===== config.mk =====
export PLATFORM = ihp-sg13g2
export DESIGN_NAME = keypad_scan_ctrl
export DESIGN_NICKNAME = d
export VERILOG_FILES = /design/src/rtl/keypad_pkg.sv /design/src/rtl/scan_tick_gen.sv /design/src/rtl/keypad_scan_ctrl.sv
export SDC_FILE = /design/constraint.sdc
export NUM_CORES = 1
export LEC_CHECK = 0
export BUFFER_PORTS_ARGS = -buffer_cell sg13g2_buf_2
export CORE_AREA = 17 17 120 123
export CTS_CLUSTER_DIAMETER = 60
export DETAILED_ROUTE_END_ITERATION = 10
export DIE_AREA = 0 0 137 140
export PLACE_DENSITY = 0.61
export SLEW_MARGIN = 20
export SYNTH_ARGS = -nofsm -noshare
export SYNTH_HDL_FRONTEND = slang
export SYNTH_SLANG_ARGS = --single-unit

===== constraint.sdc =====
create_clock -name clk -period 1.4 [get_ports clk]
set_input_delay 0.28 -clock clk [delete_from_list [all_inputs] [get_ports clk]]
set_output_delay 0.28 -clock clk [all_outputs]
set_load 0.05 [all_outputs]

===== src/rtl/keypad_pkg.sv =====
// Shared types, constants and column-sample classifier for the 4x4 keypad scanner.
package keypad_pkg;

  localparam int unsigned ROWS   = 4;
  localparam int unsigned COLS   = 4;
  localparam int unsigned CODE_W = 4;

  typedef enum logic [1:0] {StScan, StConfirm, StHeld} state_e;

  typedef struct packed {
    logic       single;
    logic [1:0] idx;
  } col_class_t;

  // single is set only when exactly one column is low; idx is the lowest low column.
  function automatic col_class_t classify_col(input logic [COLS-1:0] col);
    col_class_t  res;
    int unsigned n_low;
    res.single = 1'b0;
    res.idx    = '0;
    n_low      = 0;
    for (int i = COLS - 1; i >= 0; i--) begin
      if (!col[i]) begin
        n_low++;
        res.idx = 2'(i);
      end
    end
    res.single = (n_low == 1);
    return res;
  endfunction

endpackage


===== src/rtl/scan_tick_gen.sv =====
// Free-running prescaler producing a one-cycle tick every SCAN_DIV clocks.
module scan_tick_gen #(
  parameter int unsigned SCAN_DIV = 50000
) (
  input  logic clk,
  input  logic reset,
  output logic tick
);

  localparam int unsigned    CntW   = (SCAN_DIV > 1) ? $clog2(SCAN_DIV) : 1;
  localparam logic [CntW-1:0] CntMax = CntW'(SCAN_DIV - 1);

  logic [CntW-1:0] cnt_q, cnt_d;

  assign tick = (cnt_q == CntMax);

  always_comb begin
    cnt_d = tick ? '0 : cnt_q + CntW'(1);
  end

  always_ff @(posedge clk or posedge reset) begin
    if (reset) begin
      cnt_q <= '0;
    end else begin
      cnt_q <= cnt_d;
    end
  end

endmodule


===== src/rtl/keypad_scan_ctrl.sv =====
// 4x4 keypad scanner: rotates an active-low row, synchronizes the columns and
// confirms a single key press/release over DEBOUNCE_SCANS consecutive ticks.
module keypad_scan_ctrl
  import keypad_pkg::*;
#(
  parameter int unsigned SCAN_DIV       = 50000,
  parameter int unsigned DEBOUNCE_SCANS = 4
) (
  input  logic              clk,
  input  logic              reset,
  input  logic [COLS-1:0]   col,
  output logic [ROWS-1:0]   row,
  output logic [CODE_W-1:0] key_code,
  output logic              key_valid,
  output logic              key_down
);

  localparam logic [7:0] DebN = 8'(DEBOUNCE_SCANS);

  logic              tick;
  logic [COLS-1:0]   col_meta_q, col_s_q;
  state_e            state_q, state_d;
  logic [1:0]        row_idx_q, row_idx_d;
  logic [7:0]        cnt_q, cnt_d, cnt_inc;
  logic [CODE_W-1:0] cand_q, cand_d, smp_code;
  logic [CODE_W-1:0] key_code_q, key_code_d;
  logic              key_valid_q, key_valid_d;
  logic              key_down_q, key_down_d;
  col_class_t        smp;

  scan_tick_gen #(
    .SCAN_DIV (SCAN_DIV)
  ) u_tick_gen (
    .clk   (clk),
    .reset (reset),
    .tick  (tick)
  );

  assign smp      = classify_col(col_s_q);
  assign smp_code = {row_idx_q, smp.idx};
  assign cnt_inc  = cnt_q + 8'd1;

  always_ff @(posedge clk or posedge reset) begin
    if (reset) begin
      col_meta_q  <= '1;
      col_s_q     <= '1;
      state_q     <= StScan;
      row_idx_q   <= '0;
      cnt_q       <= '0;
      cand_q      <= '0;
      key_code_q  <= '0;
      key_valid_q <= 1'b0;
      key_down_q  <= 1'b0;
    end else begin
      col_meta_q  <= col;
      col_s_q     <= col_meta_q;
      state_q     <= state_d;
      row_idx_q   <= row_idx_d;
      cnt_q       <= cnt_d;
      cand_q      <= cand_d;
      key_code_q  <= key_code_d;
      key_valid_q <= key_valid_d;
      key_down_q  <= key_down_d;
    end
  end

  // MULTI samples never count as a key: only smp.single is ever inspected.
  always_comb begin
    state_d     = state_q;
    row_idx_d   = row_idx_q;
    cnt_d       = cnt_q;
    cand_d      = cand_q;
    key_code_d  = key_code_q;
    key_valid_d = 1'b0;
    key_down_d  = key_down_q;
    if (tick) begin
      unique case (state_q)
        StScan: begin
          if (smp.single) begin
            cand_d = smp_code;
            if (DebN == 8'd1) begin
              key_code_d  = smp_code;
              key_valid_d = 1'b1;
              key_down_d  = 1'b1;
              cnt_d       = '0;
              state_d     = StHeld;
            end else begin
              cnt_d   = 8'd1;
              state_d = StConfirm;
            end
          end else begin
            row_idx_d = row_idx_q + 2'd1;
          end
        end
        StConfirm: begin
          if (smp.single && (smp_code == cand_q)) begin
            if (cnt_inc == DebN) begin
              key_code_d  = cand_q;
              key_valid_d = 1'b1;
              key_down_d  = 1'b1;
              cnt_d       = '0;
              state_d     = StHeld;
            end else begin
              cnt_d = cnt_inc;
            end
          end else begin
            cnt_d     = '0;
            state_d   = StScan;
            row_idx_d = row_idx_q + 2'd1;
          end
        end
        StHeld: begin
          if (smp.single) begin
            cnt_d = '0;
          end else if (cnt_inc == DebN) begin
            key_down_d = 1'b0;
            cnt_d      = '0;
            state_d    = StScan;
            row_idx_d  = row_idx_q + 2'd1;
          end else begin
            cnt_d = cnt_inc;
          end
        end
        default: state_d = StScan;
      endcase
    end
  end

  always_comb begin
    row       = ~(4'b0001 << row_idx_q);
    key_code  = key_code_q;
    key_valid = key_valid_q;
    key_down  = key_down_q;
  end

endmodule


===== ihp-sg13g2_excerpts/config.mk =====
# Excerpt of ihp-sg13g2/config.mk
# The design's config.mk overrides what is set with ?=.
export DONT_USE_CELLS += \
sg13g2_lgcp_1 \
sg13g2_sighold \
sg13g2_slgcp_1 \
sg13g2_dfrbp_2
export IO_PLACER_V ?= Metal2
export IO_PLACER_H ?= Metal3
export MIN_ROUTING_LAYER    ?= Metal2
export MAX_ROUTING_LAYER    ?= Metal5

===== ihp-sg13g2_excerpts/tech.lef =====
# Excerpt of ihp-sg13g2/lef/sg13g2_tech.lef
LAYER Metal1
  TYPE ROUTING ;
  DIRECTION HORIZONTAL ;
  PITCH 0.42 ;
  WIDTH 0.16 ;
END Metal1
LAYER Metal2
  TYPE ROUTING ;
  DIRECTION VERTICAL ;
  PITCH 0.48 ;
  WIDTH 0.20 ;
END Metal2
LAYER Metal3
  TYPE ROUTING ;
  DIRECTION HORIZONTAL ;
  PITCH 0.42 ;
  WIDTH 0.20 ;
END Metal3
LAYER Metal4
  TYPE ROUTING ;
  DIRECTION VERTICAL ;
  PITCH 0.48 ;
  WIDTH 0.20 ;
END Metal4
LAYER Metal5
  TYPE ROUTING ;
  DIRECTION HORIZONTAL ;
  PITCH 0.42 ;
  WIDTH 0.20 ;
END Metal5
# Excerpt of ihp-sg13g2/lef/sg13g2_stdcell.lef
SITE CoreSite
  CLASS CORE ;
  SIZE 0.48 BY 3.78 ;
END CoreSite

===== ihp-sg13g2_excerpts/setRC.tcl =====
# Excerpt of ihp-sg13g2/setRC.tcl
# Resistance in kohm and capacitance in pF, per um of wire. Final timing uses extracted values instead.
set_layer_rc -layer Metal2 -resistance 2.53519E-03 -capacitance 1.69121E-04
set_layer_rc -layer Metal3 -resistance 1.54329E-03 -capacitance 1.82832E-04
set_layer_rc -layer Metal4 -resistance 6.31424E-04 -capacitance 1.66454E-04
set_layer_rc -layer Metal5 -resistance 6.84051E-04 -capacitance 8.57431E-05
set_wire_rc -signal -resistance 2.07259E-03 -capacitance 1.73072E-04
set_wire_rc -clock -resistance 2.48603E-03 -capacitance 1.44812E-04

===== ihp-sg13g2_excerpts/cells.lib =====
/* An excerpt, not the whole library; the values are those that the flow read. Cells: for some kinds
   of gate, the type with the most instances after synthesis of the first run. Some cells of the
   worst setup path after layout of the first run are included. Some of that path's arcs have their
   delay table, with only the index points near the path's slews and loads. Of an arc's conditions,
   only those that set its delay on the path are kept. Further tables are examples, with their first
   few index points only. Everything else is left out. */
/* ihp-sg13g2/lib/sg13g2_stdcell_typ_1p20V_25C.lib */
library (sg13g2_stdcell_typ_1p20V_25C) {
  delay_model : table_lookup;
  capacitive_load_unit (1,pf);
  leakage_power_unit : "1pW";
  time_unit : "1ns";
  voltage_unit : "1V";
  nom_temperature : 25;
  nom_voltage : 1.2;
  operating_conditions (sg13g2_stdcell_typ_1p20V_25C) {
    process : 1;
    temperature : 25;
    voltage : 1.2;
  }
  lu_table_template (TIMING_DELAY_7x7ds1) {
    variable_1 : input_net_transition;
    variable_2 : total_output_net_capacitance;
  }
  power_lut_template (passive_POWER_7x1ds1) {
    variable_1 : input_transition_time;
  }
  cell (sg13g2_a21o_1) {
    area : 12.7008;
    pin (X) {
      direction : "output";
      function : "((A1*A2)+B1)";
      timing () {
        related_pin : "A1";
        timing_sense : positive_unate;
        timing_type : combinational;
        when : "!B1";
        cell_fall (TIMING_DELAY_7x7ds1) {
          index_1 ("0.0186, 0.0966");
          index_2 ("0.001, 0.0234");
          values ( \
            "0.0920313, 0.15567", \
            "0.121914, 0.18623" \
          );
        }
      }
    }
    pin (A1) {
      direction : "input";
      capacitance : 0.00271758;
      rise_capacitance : 0.00270998;
      fall_capacitance : 0.00272519;
    }
    pin (A2) {
      direction : "input";
      capacitance : 0.00280734;
      rise_capacitance : 0.00285139;
      fall_capacitance : 0.00276328;
    }
    pin (B1) {
      direction : "input";
      capacitance : 0.00263163;
      rise_capacitance : 0.00269596;
      fall_capacitance : 0.00256731;
    }
  }
  cell (sg13g2_and3_2) {
    area : 12.7008;
    pin (X) {
      direction : "output";
      function : "(A*B*C)";
      timing () {
        related_pin : "A";
        timing_sense : positive_unate;
        timing_type : combinational;
        cell_rise (TIMING_DELAY_7x7ds1) {
          index_1 ("0.0186, 0.0966");
          index_2 ("0.001, 0.0468, 0.078");
          values ( \
            "0.112059, 0.200639, 0.246412", \
            "0.146686, 0.235933, 0.281374" \
          );
        }
      }
    }
    pin (A) {
      direction : "input";
      capacitance : 0.00255446;
      rise_capacitance : 0.00255073;
      fall_capacitance : 0.00255819;
    }
    pin (B) {
      direction : "input";
      capacitance : 0.00252396;
      rise_capacitance : 0.00257083;
      fall_capacitance : 0.00247709;
    }
    pin (C) {
      direction : "input";
      capacitance : 0.00252784;
      rise_capacitance : 0.00258596;
      fall_capacitance : 0.00246972;
    }
  }
  cell (sg13g2_and4_1) {
    area : 14.5152;
    pin (X) {
      direction : "output";
      function : "(A*B*C*D)";
      timing () {
        related_pin : "D";
        timing_sense : positive_unate;
        timing_type : combinational;
        cell_rise (TIMING_DELAY_7x7ds1) {
          index_1 ("0.0186, 0.0966");
          index_2 ("0.0234, 0.039, 0.0648");
          values ( \
            "0.222515, 0.268042, 0.340424", \
            "0.250848, 0.296248, 0.368772" \
          );
        }
      }
    }
    pin (A) {
      direction : "input";
      capacitance : 0.00236977;
      rise_capacitance : 0.0023564;
      fall_capacitance : 0.00238314;
    }
    pin (B) {
      direction : "input";
      capacitance : 0.00249579;
      rise_capacitance : 0.00253026;
      fall_capacitance : 0.00246131;
    }
    pin (C) {
      direction : "input";
      capacitance : 0.00249119;
      rise_capacitance : 0.00253497;
      fall_capacitance : 0.00244741;
    }
    pin (D) {
      direction : "input";
      capacitance : 0.00249915;
      rise_capacitance : 0.00255237;
      fall_capacitance : 0.00244592;
    }
  }
  cell (sg13g2_buf_1) {
    area : 7.2576;
    pin (X) {
      direction : "output";
      function : "A";
      timing () {
        related_pin : "A";
        timing_sense : positive_unate;
        timing_type : combinational;
        cell_fall (TIMING_DELAY_7x7ds1) {
          index_1 ("0.0186, 0.0966, 0.174");
          index_2 ("0.001, 0.0234");
          values ( \
            "0.0526983, 0.107891", \
            "0.0854813, 0.142136", \
            "0.105421, 0.163464" \
          );
        }
      }
    }
    pin (A) {
      direction : "input";
      capacitance : 0.00226339;
      rise_capacitance : 0.00229273;
      fall_capacitance : 0.00223405;
    }
  }
  cell (sg13g2_dfrbpq_1) {
    area : 48.9888;
    cell_leakage_power : 510.516;
    pin (Q) {
      direction : "output";
      function : "IQ";
      timing () {
        related_pin : "CLK";
        timing_sense : non_unate;
        timing_type : rising_edge;
        cell_rise (TIMING_DELAY_7x7ds1) {
          index_1 ("0.0186, 0.0966, 0.174");
          index_2 ("0.001, 0.0234");
          values ( \
            "0.156312, 0.221556", \
            "0.193883, 0.259702", \
            "0.219552, 0.28525" \
          );
        }
      }
    }
    pin (CLK) {
      direction : "input";
      capacitance : 0.00276968;
      rise_capacitance : 0.00296935;
      fall_capacitance : 0.00253673;
      internal_power () {
        rise_power (passive_POWER_7x1ds1) {
          index_1 ("0.0186, 0.0966");
          values ( \
            "0.0110468, 0.0106605" \
          );
        }
      }
    }
    pin (D) {
      direction : "input";
      capacitance : 0.00141962;
      rise_capacitance : 0.00140953;
      fall_capacitance : 0.00142972;
    }
    pin (RESET_B) {
      direction : "input";
      capacitance : 0.00508666;
      rise_capacitance : 0.00509659;
      fall_capacitance : 0.00507838;
    }
    ff (IQ,IQN) {
      clear : "RESET_B'";
      clocked_on : "CLK";
      next_state : "D";
    }
  }
  cell (sg13g2_inv_1) {
    area : 5.4432;
    cell_leakage_power : 63.0032;
    pin (Y) {
      direction : "output";
      function : "!(A)";
    }
    pin (A) {
      direction : "input";
      capacitance : 0.00286745;
      rise_capacitance : 0.0029192;
      fall_capacitance : 0.00281571;
    }
  }
  cell (sg13g2_nand2_1) {
    area : 7.2576;
    cell_leakage_power : 81.2456;
    pin (Y) {
      direction : "output";
      function : "!(A*B)";
    }
    pin (A) {
      direction : "input";
      capacitance : 0.00288593;
      rise_capacitance : 0.00292764;
      fall_capacitance : 0.00284422;
    }
    pin (B) {
      direction : "input";
      capacitance : 0.00297812;
      rise_capacitance : 0.00309603;
      fall_capacitance : 0.0028602;
    }
  }
  cell (sg13g2_nand3_1) {
    area : 9.072;
    pin (Y) {
      direction : "output";
      function : "!(A*B*C)";
      timing () {
        related_pin : "C";
        timing_sense : negative_unate;
        timing_type : combinational;
        cell_fall (TIMING_DELAY_7x7ds1) {
          index_1 ("0.0186, 0.0966");
          index_2 ("0.001, 0.0234, 0.039");
          values ( \
            "0.0571511, 0.192513, 0.285443", \
            "0.0828929, 0.223763, 0.317191" \
          );
        }
      }
    }
    pin (A) {
      direction : "input";
      capacitance : 0.00287977;
      rise_capacitance : 0.00291574;
      fall_capacitance : 0.0028438;
    }
    pin (B) {
      direction : "input";
      capacitance : 0.00300949;
      rise_capacitance : 0.00311491;
      fall_capacitance : 0.00290407;
    }
    pin (C) {
      direction : "input";
      capacitance : 0.00297917;
      rise_capacitance : 0.00310025;
      fall_capacitance : 0.00285809;
    }
  }
}

# Cells and area after synthesis of the first run, for the excerpt's cell types
# cell_type count area_um2
set synth_cells_by_type {}
lappend synth_cells_by_type {dfrbpq_1 46 2253.5}
lappend synth_cells_by_type {nand2_1 23 166.9}
lappend synth_cells_by_type {inv_1 18 98.0}
lappend synth_cells_by_type {nand3_1 13 117.9}
lappend synth_cells_by_type {and4_1 7 101.6}
lappend synth_cells_by_type {a21o_1 2 25.4}
lappend synth_cells_by_type {and3_2 1 12.7}
lappend synth_cells_by_type {buf_1 1 7.3}
lappend synth_cells_by_type {{other types (23)} 115 1313.4}
lappend synth_cells_by_type {total 226 4096.7}

# Slew, load and delay along the final worst setup path of the first run
# Extracted parasitics: loads include the wires, and delays are computed at the effective capacitance, not at the whole load.
dict set report layout_path_start {
  path_kind {register to register}
  launch_clk_at_ns 0.2253
}
# cell_type pins edge_in_out input_wire_delay_ns in_slew_ns load_cap_pF cell_delay_ns out_arrival_ns
set layout_arcs {}
lappend layout_arcs {dfrbpq_1 {CLK to Q} {rise to rise} 0.0000 0.0416 0.0210 0.2257 0.4511}
lappend layout_arcs {and4_1 {D to X} {rise to rise} 0.0002 0.0924 0.0250 0.2539 0.7051}
lappend layout_arcs {and4_2 {A to X} {rise to rise} 0.0003 0.1195 0.0249 0.2346 0.9400}
lappend layout_arcs {and3_2 {A to X} {rise to rise} 0.0004 0.0843 0.0242 0.1862 1.1266}
lappend layout_arcs {nand3_1 {C to Y} {rise to fall} 0.0003 0.0735 0.0068 0.1114 1.2383}
lappend layout_arcs {buf_1 {A to X} {fall to fall} 0.0000 0.0866 0.0064 0.0948 1.3331}
lappend layout_arcs {a21o_1 {A1 to X} {fall to fall} 0.0001 0.0308 0.0027 0.1015 1.4347}
dict set report layout_capture {
  arrival_ns 1.4347
  t_required_ns 1.5223
  setup_slack_ns 0.0875
}

==> metrics.txt, run 1 <==
Die Area=19200 um2; IO Count=16; core area=10500 um2; clk_skew=5.11 ps; CP endpoint kind=flip-flop; most frequent cells after synthesis=dfrbpq_1 (46), nand2_1 (23), inv_1 (18); tap cells=0; slowest CP cell=and4_1; Max Slew Vio Count=0; vias per inst=6.04; Ant. Diodes=0; fin crit share=93.7%; Place WS=21.5 ps; clk slew on worst S/H paths=50 ps; largest net degree at the start of global routing=9; Psw=0.317 mW; pwr/cell area=518 nW/um2; DRC=0; port bufs=15; leakage=390 nW; pins over their fanout limit=0; Final Routed Wirelength=5.88 mm; CTS tree=built; Synth-to-Final Area Change=10.6%; Clock power frac=22.0%; switching share of power=13.5%; HP Class=in -> reg; fmax=762 MHz; Final Critical Period=1310 ps; die height=140 um; vias in the first global route=1675; Core Rows=27; CP cell instances=and4_1 -> and4_2 -> and3_2 -> nand3_1 -> buf_1 -> a21o_1; clock root buffer=buf_4; H-Tree Depth=3; Fillers=639; setup ws final=87.5 ps; Synth Flop Type=dfrbpq_1; first-pass GRT wire length=9.66 mm; clock sink total=46; CTS Buf Count=9; share of layout cells above drive strength 1=12.7%; Tot GR Track Use=4.51%; drt wl/cell=21.4 um; Seq cells post-synth=46; Post-Synthesis Net Count=232; Critical Path Max Stage Delay=250 ps; power share of the combinational group=2.4%; nets@finish=281; Die Wd=137 um; Placer Congestion=0.482; top cells by area, synth=dfrbpq_1 (55%), xnor2_1 (5.3%), nand2_1 (4.1%); WP data arrival=1430 ps; Initial Utilization=39.1%; Internal Power=2.03 mW; clock latency at the later pin of the worst-skew pair=230 ps; worst vdd ir=3.64 mV; drt pass-1 iters=4; Detail Route Antenna Nets=0; Critical path buffers and inverters=1; Cell Area, Synth=4100 um2; Final setup viols=0; Slew HR=91.6%; Setup crit start kind=flip-flop; Max-Cap Viols=0; yosys warns=1; Post-Layout Cell Count=275; Starting DRT DRC Count=84; Synth Area per Inst=18.1 um2; run status=finished, final reports clean; total congestion overflow=0; worst slew pin tran=211 ps; Top delay family on crit path=simple AND/OR/NAND/NOR gates; CTS Hold Buffers Added=0; post-synthesis sequential area ratio=55.0%; critical path type=reg -> reg; Final Hold Fails=0; antenna violations before repair=0; Gate Count Post-Synth=226; placed cells=261; Worst EP required=1520 ps; CTS max path bufs=2; Yosys cell types=31; Worst Path Max Fanout=6; dpl hpwl=4.30 mm; vias=1661; Synth top area share=55.0%; area leader, netlist=dfrbpq_1; most numerous cell in the Yosys netlist=dfrbpq_1; sequential power share=75.5%
-- state kept, by name, summed over array words and instances, names as in the netlist --
name,flops
cnt_q,8
cand_q,4
col_s_q,4
key_code,4
col_meta_q,4
state_q,2
key_valid,1
key_down,1
row_idx_q,2
u_tick_gen.cnt_q,16
-- worst register-to-register path: stages (launching register included) --
cell	delay, ps
dfrbpq_1	230
and4_1	250
and4_2	230
and3_2	190
nand3_1	110
buf_1	90
a21o_1	100
-- final timing paths --
| kind | slack, ps | from | end | cells after the start |
|---|---|---|---|---|
| setup / recovery | 90 | u_tick_gen.cnt_q[0] | cnt_q[1] | 6 |
| hold / removal | 150 | col[0] | col_meta_q[0] | 2 |
| setup reg to reg | 90 | u_tick_gen.cnt_q[0] | cnt_q[1] | 6 |
| hold reg to reg | 200 | col_meta_q[1] | col_s_q[1] | 0 |
| max in group asynchronous | 690 | reset | u_tick_gen.cnt_q[0] | 4 |
| min in group asynchronous | 410 | reset | key_code[0] | 2 |
-- layer usage --
metal / wire length [um] / vias up / track usage, %
Metal5: 0 / - / 0
Metal2: 3050 / 726 / 10.8
Metal1: - / 912 / -
Metal4: 116 / 0 / 0
Metal3: 2710 / 23 / 7.62
-- per-stage QoR --
stage | total power [mW] | hold WS (ps) | TNS (ps) | util (%) | instance area, um2
final | 2.35 | 153 | 0 | 43.2 | 4530
after global routing | 2.42 | 123 | -1.72 | 43.2 | 4530
after CTS | 2.36 | 141 | 0 | 42.9 | 4500
after detailed placement | 1.85 | 186 | 0 | 41.6 | 4360
after global placement | 1.85 | 185 | 0 | 41.6 | 4360
after floorplan | 1.82 | 184 | 0 | - | 4100
-- cell usage in the layout, fill, tap and decap left out, types with 7 or more instances in the layout --
| cell | instances |
|---|---|
| nand2_1 | 23 |
| nand3_1 | 13 |
| xor2_1 | 7 |
| buf_1 | 25 |
| buf_2 | 17 |
| nand4_1 | 7 |
| dfrbpq_1 | 44 |
| o21ai_1 | 10 |
| mux2_1 | 8 |
| inv_1 | 20 |
| xnor2_1 | 15 |
| nor2_1 | 14 |
| buf_4 | 10 |
-- timing repair --
| item | 4_1_cts | 5_1_grt |
|---|---|---|
| setup buffers | 0 | 3 |
| setup endpoints to repair | 0 | 10 |
| resized for setup | 0 | 5 |
-- power by group through the flow --
stage	combinational (mW)	clock, mW	sequential [mW]
6_report	0.0569	0.517	1.77
5_1_grt	0.0642	0.583	1.77
4_1_cts	0.0567	0.536	1.77
3_5_place_dp	0.0565	0	1.79
3_3_place_gp	0.0569	0	1.79
2_1_floorplan	0.0334	0	1.79
-- final cells by class --
type / instances / area [um2] / share of cell area (%)
Clock inverter: 2 / 10.9 / 0.240
Inverter: 18 / 98.0 / 2.16
Timing Repair Buffer: 44 / 374 / 8.25
Multi-Input combinational cell: 156 / 1660 / 36.6
Clock buffer: 9 / 131 / 2.88
Sequential cell: 46 / 2260 / 49.8
-- cells by family after synthesis --
group / Yosys count / share of synthesized area, %
AO/OA/AOI/OAI: 23 / 5.93
multiplexers: 8 / 3.54
XOR/XNOR: 22 / 7.79
flip-flops: 46 / 55.0
AND/OR/NAND/NOR: 103 / 23.2
buffers and inverters: 24 / 4.52
(Power assumes the default switching activity.)
==> run 2, diff against run 1 <==
--- a/config.mk
+++ b/config.mk
@@ -5,7 +5,7 @@
 export SDC_FILE = /design/constraint.sdc
 export NUM_CORES = 1
 export LEC_CHECK = 0
-export BUFFER_PORTS_ARGS = -buffer_cell sg13g2_buf_2
+export BUFFER_PORTS_ARGS = -buffer_cell sg13g2_buf_4
 export CORE_AREA = 17 17 120 123
 export CTS_CLUSTER_DIAMETER = 60
 export DETAILED_ROUTE_END_ITERATION = 10
==> constraint.sdc (replaced) <==
create_clock -name clk -period 1.7 [get_ports clk]
set_input_delay 0.34 -clock clk [delete_from_list [all_inputs] [get_ports clk]]
set_output_delay 0.34 -clock clk [all_outputs]
set_load 0.05 [all_outputs]
==> metrics.txt, run 2 (synthesis gave the netlist of run 1 again) <==
Core Rows=27 (unchanged); TNS Setup=0 ps (unchanged); Metal4 routed WL=39 um (-66%); H-Tree Depth=3 (unchanged); reg-to-reg startpoint=u_tick_gen.cnt_q[0]; critical path type=reg -> reg; HP Class=reg -> reg; worst slew pin tran=353 ps (+141 ps); vias per inst=6.28 (+4.0%); area occupied by multi-input gates=1660 um2 (-0.11%); Detail Route Antenna Nets=0 (unchanged); Fillers=653 (+2.2%); nets@finish=263 (-6.4%); share of layout cells above drive strength 1=12.1% (-0.67 points); clock latency at the later pin of the worst-skew pair=230 ps (about the same); Max Slew Vio Count=0 (unchanged); biggest regs=u_tick_gen.cnt_q (16), cnt_q (8); clock sink total=46 (unchanged); drt wl/cell=23.0 um (+7.7%); Initial Utilization=39.1% (unchanged); fmax=677 MHz (-11%); clk_skew=6.21 ps (+1.11 ps); pins over their fanout limit=0 (unchanged); port bufs=15 (unchanged); WL Metal3=2.66 mm (-2.0%); max FFs per register=16 (unchanged); Setup crit start kind=flip-flop; Ant. Diodes=0 (unchanged); Register Area=2250 um2 (-0.16%); core area=10500 um2 (unchanged); CTS Buf Count=9 (unchanged); CP endpoint kind=flip-flop; pwr/cell area=434 nW/um2 (-16%); IO Count=16 (unchanged); total power=1.93 mW (-18%); Final Routed Wirelength=5.92 mm (+0.61%); CTS Hold Buffers Added=0 (unchanged); Die Wd=137 um (unchanged); total setup buffers inserted after CTS=0 (unchanged); CTS tree=built; Worst Path Max Fanout=8 (+2); clock root buffer=buf_4; clk slew on worst S/H paths=40 ps (about the same); die height=140 um (unchanged); leakage=394 nW (+1.0%); worst vdd ir=7.42 mV (+100%); tap cells=0 (unchanged); Tot GR Track Use=4.65% (+0.15 points); largest net degree at the start of global routing=9 (unchanged); Final Hold Fails=0 (unchanged); Final setup viols=0 (unchanged); post-CTS sizing=0 (unchanged); Synth-to-Final Area Change=8.72%; Placer Congestion=0.473 (-1.9%); Max-Cap Viols=0 (unchanged); fin crit share=86.9% (-6.8 points); DRC=0 (unchanged); drt pass-1 iters=4 (unchanged); Worst EP required=1820 ps (+300 ps); antenna violations before repair=0 (unchanged); Die Area=19200 um2 (unchanged); Worst setup startpoint=u_tick_gen.cnt_q[0]; dpl hpwl=4.36 mm (+1.6%); first-pass GRT wire length=9.97 mm (+3.2%); run status=finished, final reports clean; Starting DRT DRC Count=66 (-21%); Biggest register=u_tick_gen.cnt_q; Slew HR=85.9% (-5.6 points); most common library cell in the layout ignoring fill and taps=dfrbpq_1; vias=1614 (-2.8%); total congestion overflow=0 (unchanged); WP data arrival=1590 ps (+160 ps); unrepaired setup endpoints after global routing=no; most frequent cells in the layout=dfrbpq_1 (46), buf_4 (24), nand2_1 (23); CTS max path bufs=2 (unchanged); Final Critical Period=1480 ps (+166 ps); vias in the first global route=1713 (+2.3%); hold path start=col_meta_q[3]; WL Metal2=3.22 mm (+5.5%)
## run 2: changes by cell type in the layout (fill, tap and decap cells not counted), sizes merged
| cell | previous run | this run |
|---|---|---|
| buf | 53 | 35 |
## run 2: stage by stage
step	cell area, um2	setup WS [ps]	std cells	utilization [%]	hold slack (ps)
after global placement	4310	278	246	41.1	184
after floorplan	4100	349	226	-	184
after CTS	4450	220	257	42.5	197
after global routing	4450	108	257	42.5	191
final	4450	222	257	42.5	197
after detailed placement	4310	238	246	41.1	184
## run 2: critical path: stages, from the launching register on
cell and delay (ps):
dfrbpq_1 230, and4_1 250, and4_1 260, buf_1 150
nand2_1 100, or2_1 210, mux2_1 160
## run 2: worst paths after layout
path / endpoint / slack (ps) / depth (start not counted)
worst max-delay path: key_code[0] / 220 / 6
worst min-delay path: col_s_q[3] / 200 / 0
worst max register to register: key_code[0] / 220 / 6
worst min register to register: col_s_q[3] / 200 / 0
max in group asynchronous: col_s_q[2] / 890 / 4
min in group asynchronous: col_meta_q[3] / 450 / 2
## run 2: cell type report
cell class / instances / area share [%]
multi-input combinational: 156 / 37.2
clock inverter: 2 / 0.244
sequential: 46 / 50.6
clock buffer: 9 / 2.93
timing repair buffer: 26 / 6.80
inverter: 18 / 2.20
## run 2: layer usage
metal	track usage (%)	part of all wire, %	vias up
Metal1	-	-	872
Metal2	12.0	54	728
Metal3	7.24	45	14
Metal4	0	0.66	0
Metal5	0	0	-
## run 2: power breakdown
group / switching (mW) / internal (mW)
Sequential: 0.00475 / 1.45
Clock: 0.233 / 0.198
Combinational: 0.0278 / 0.0173
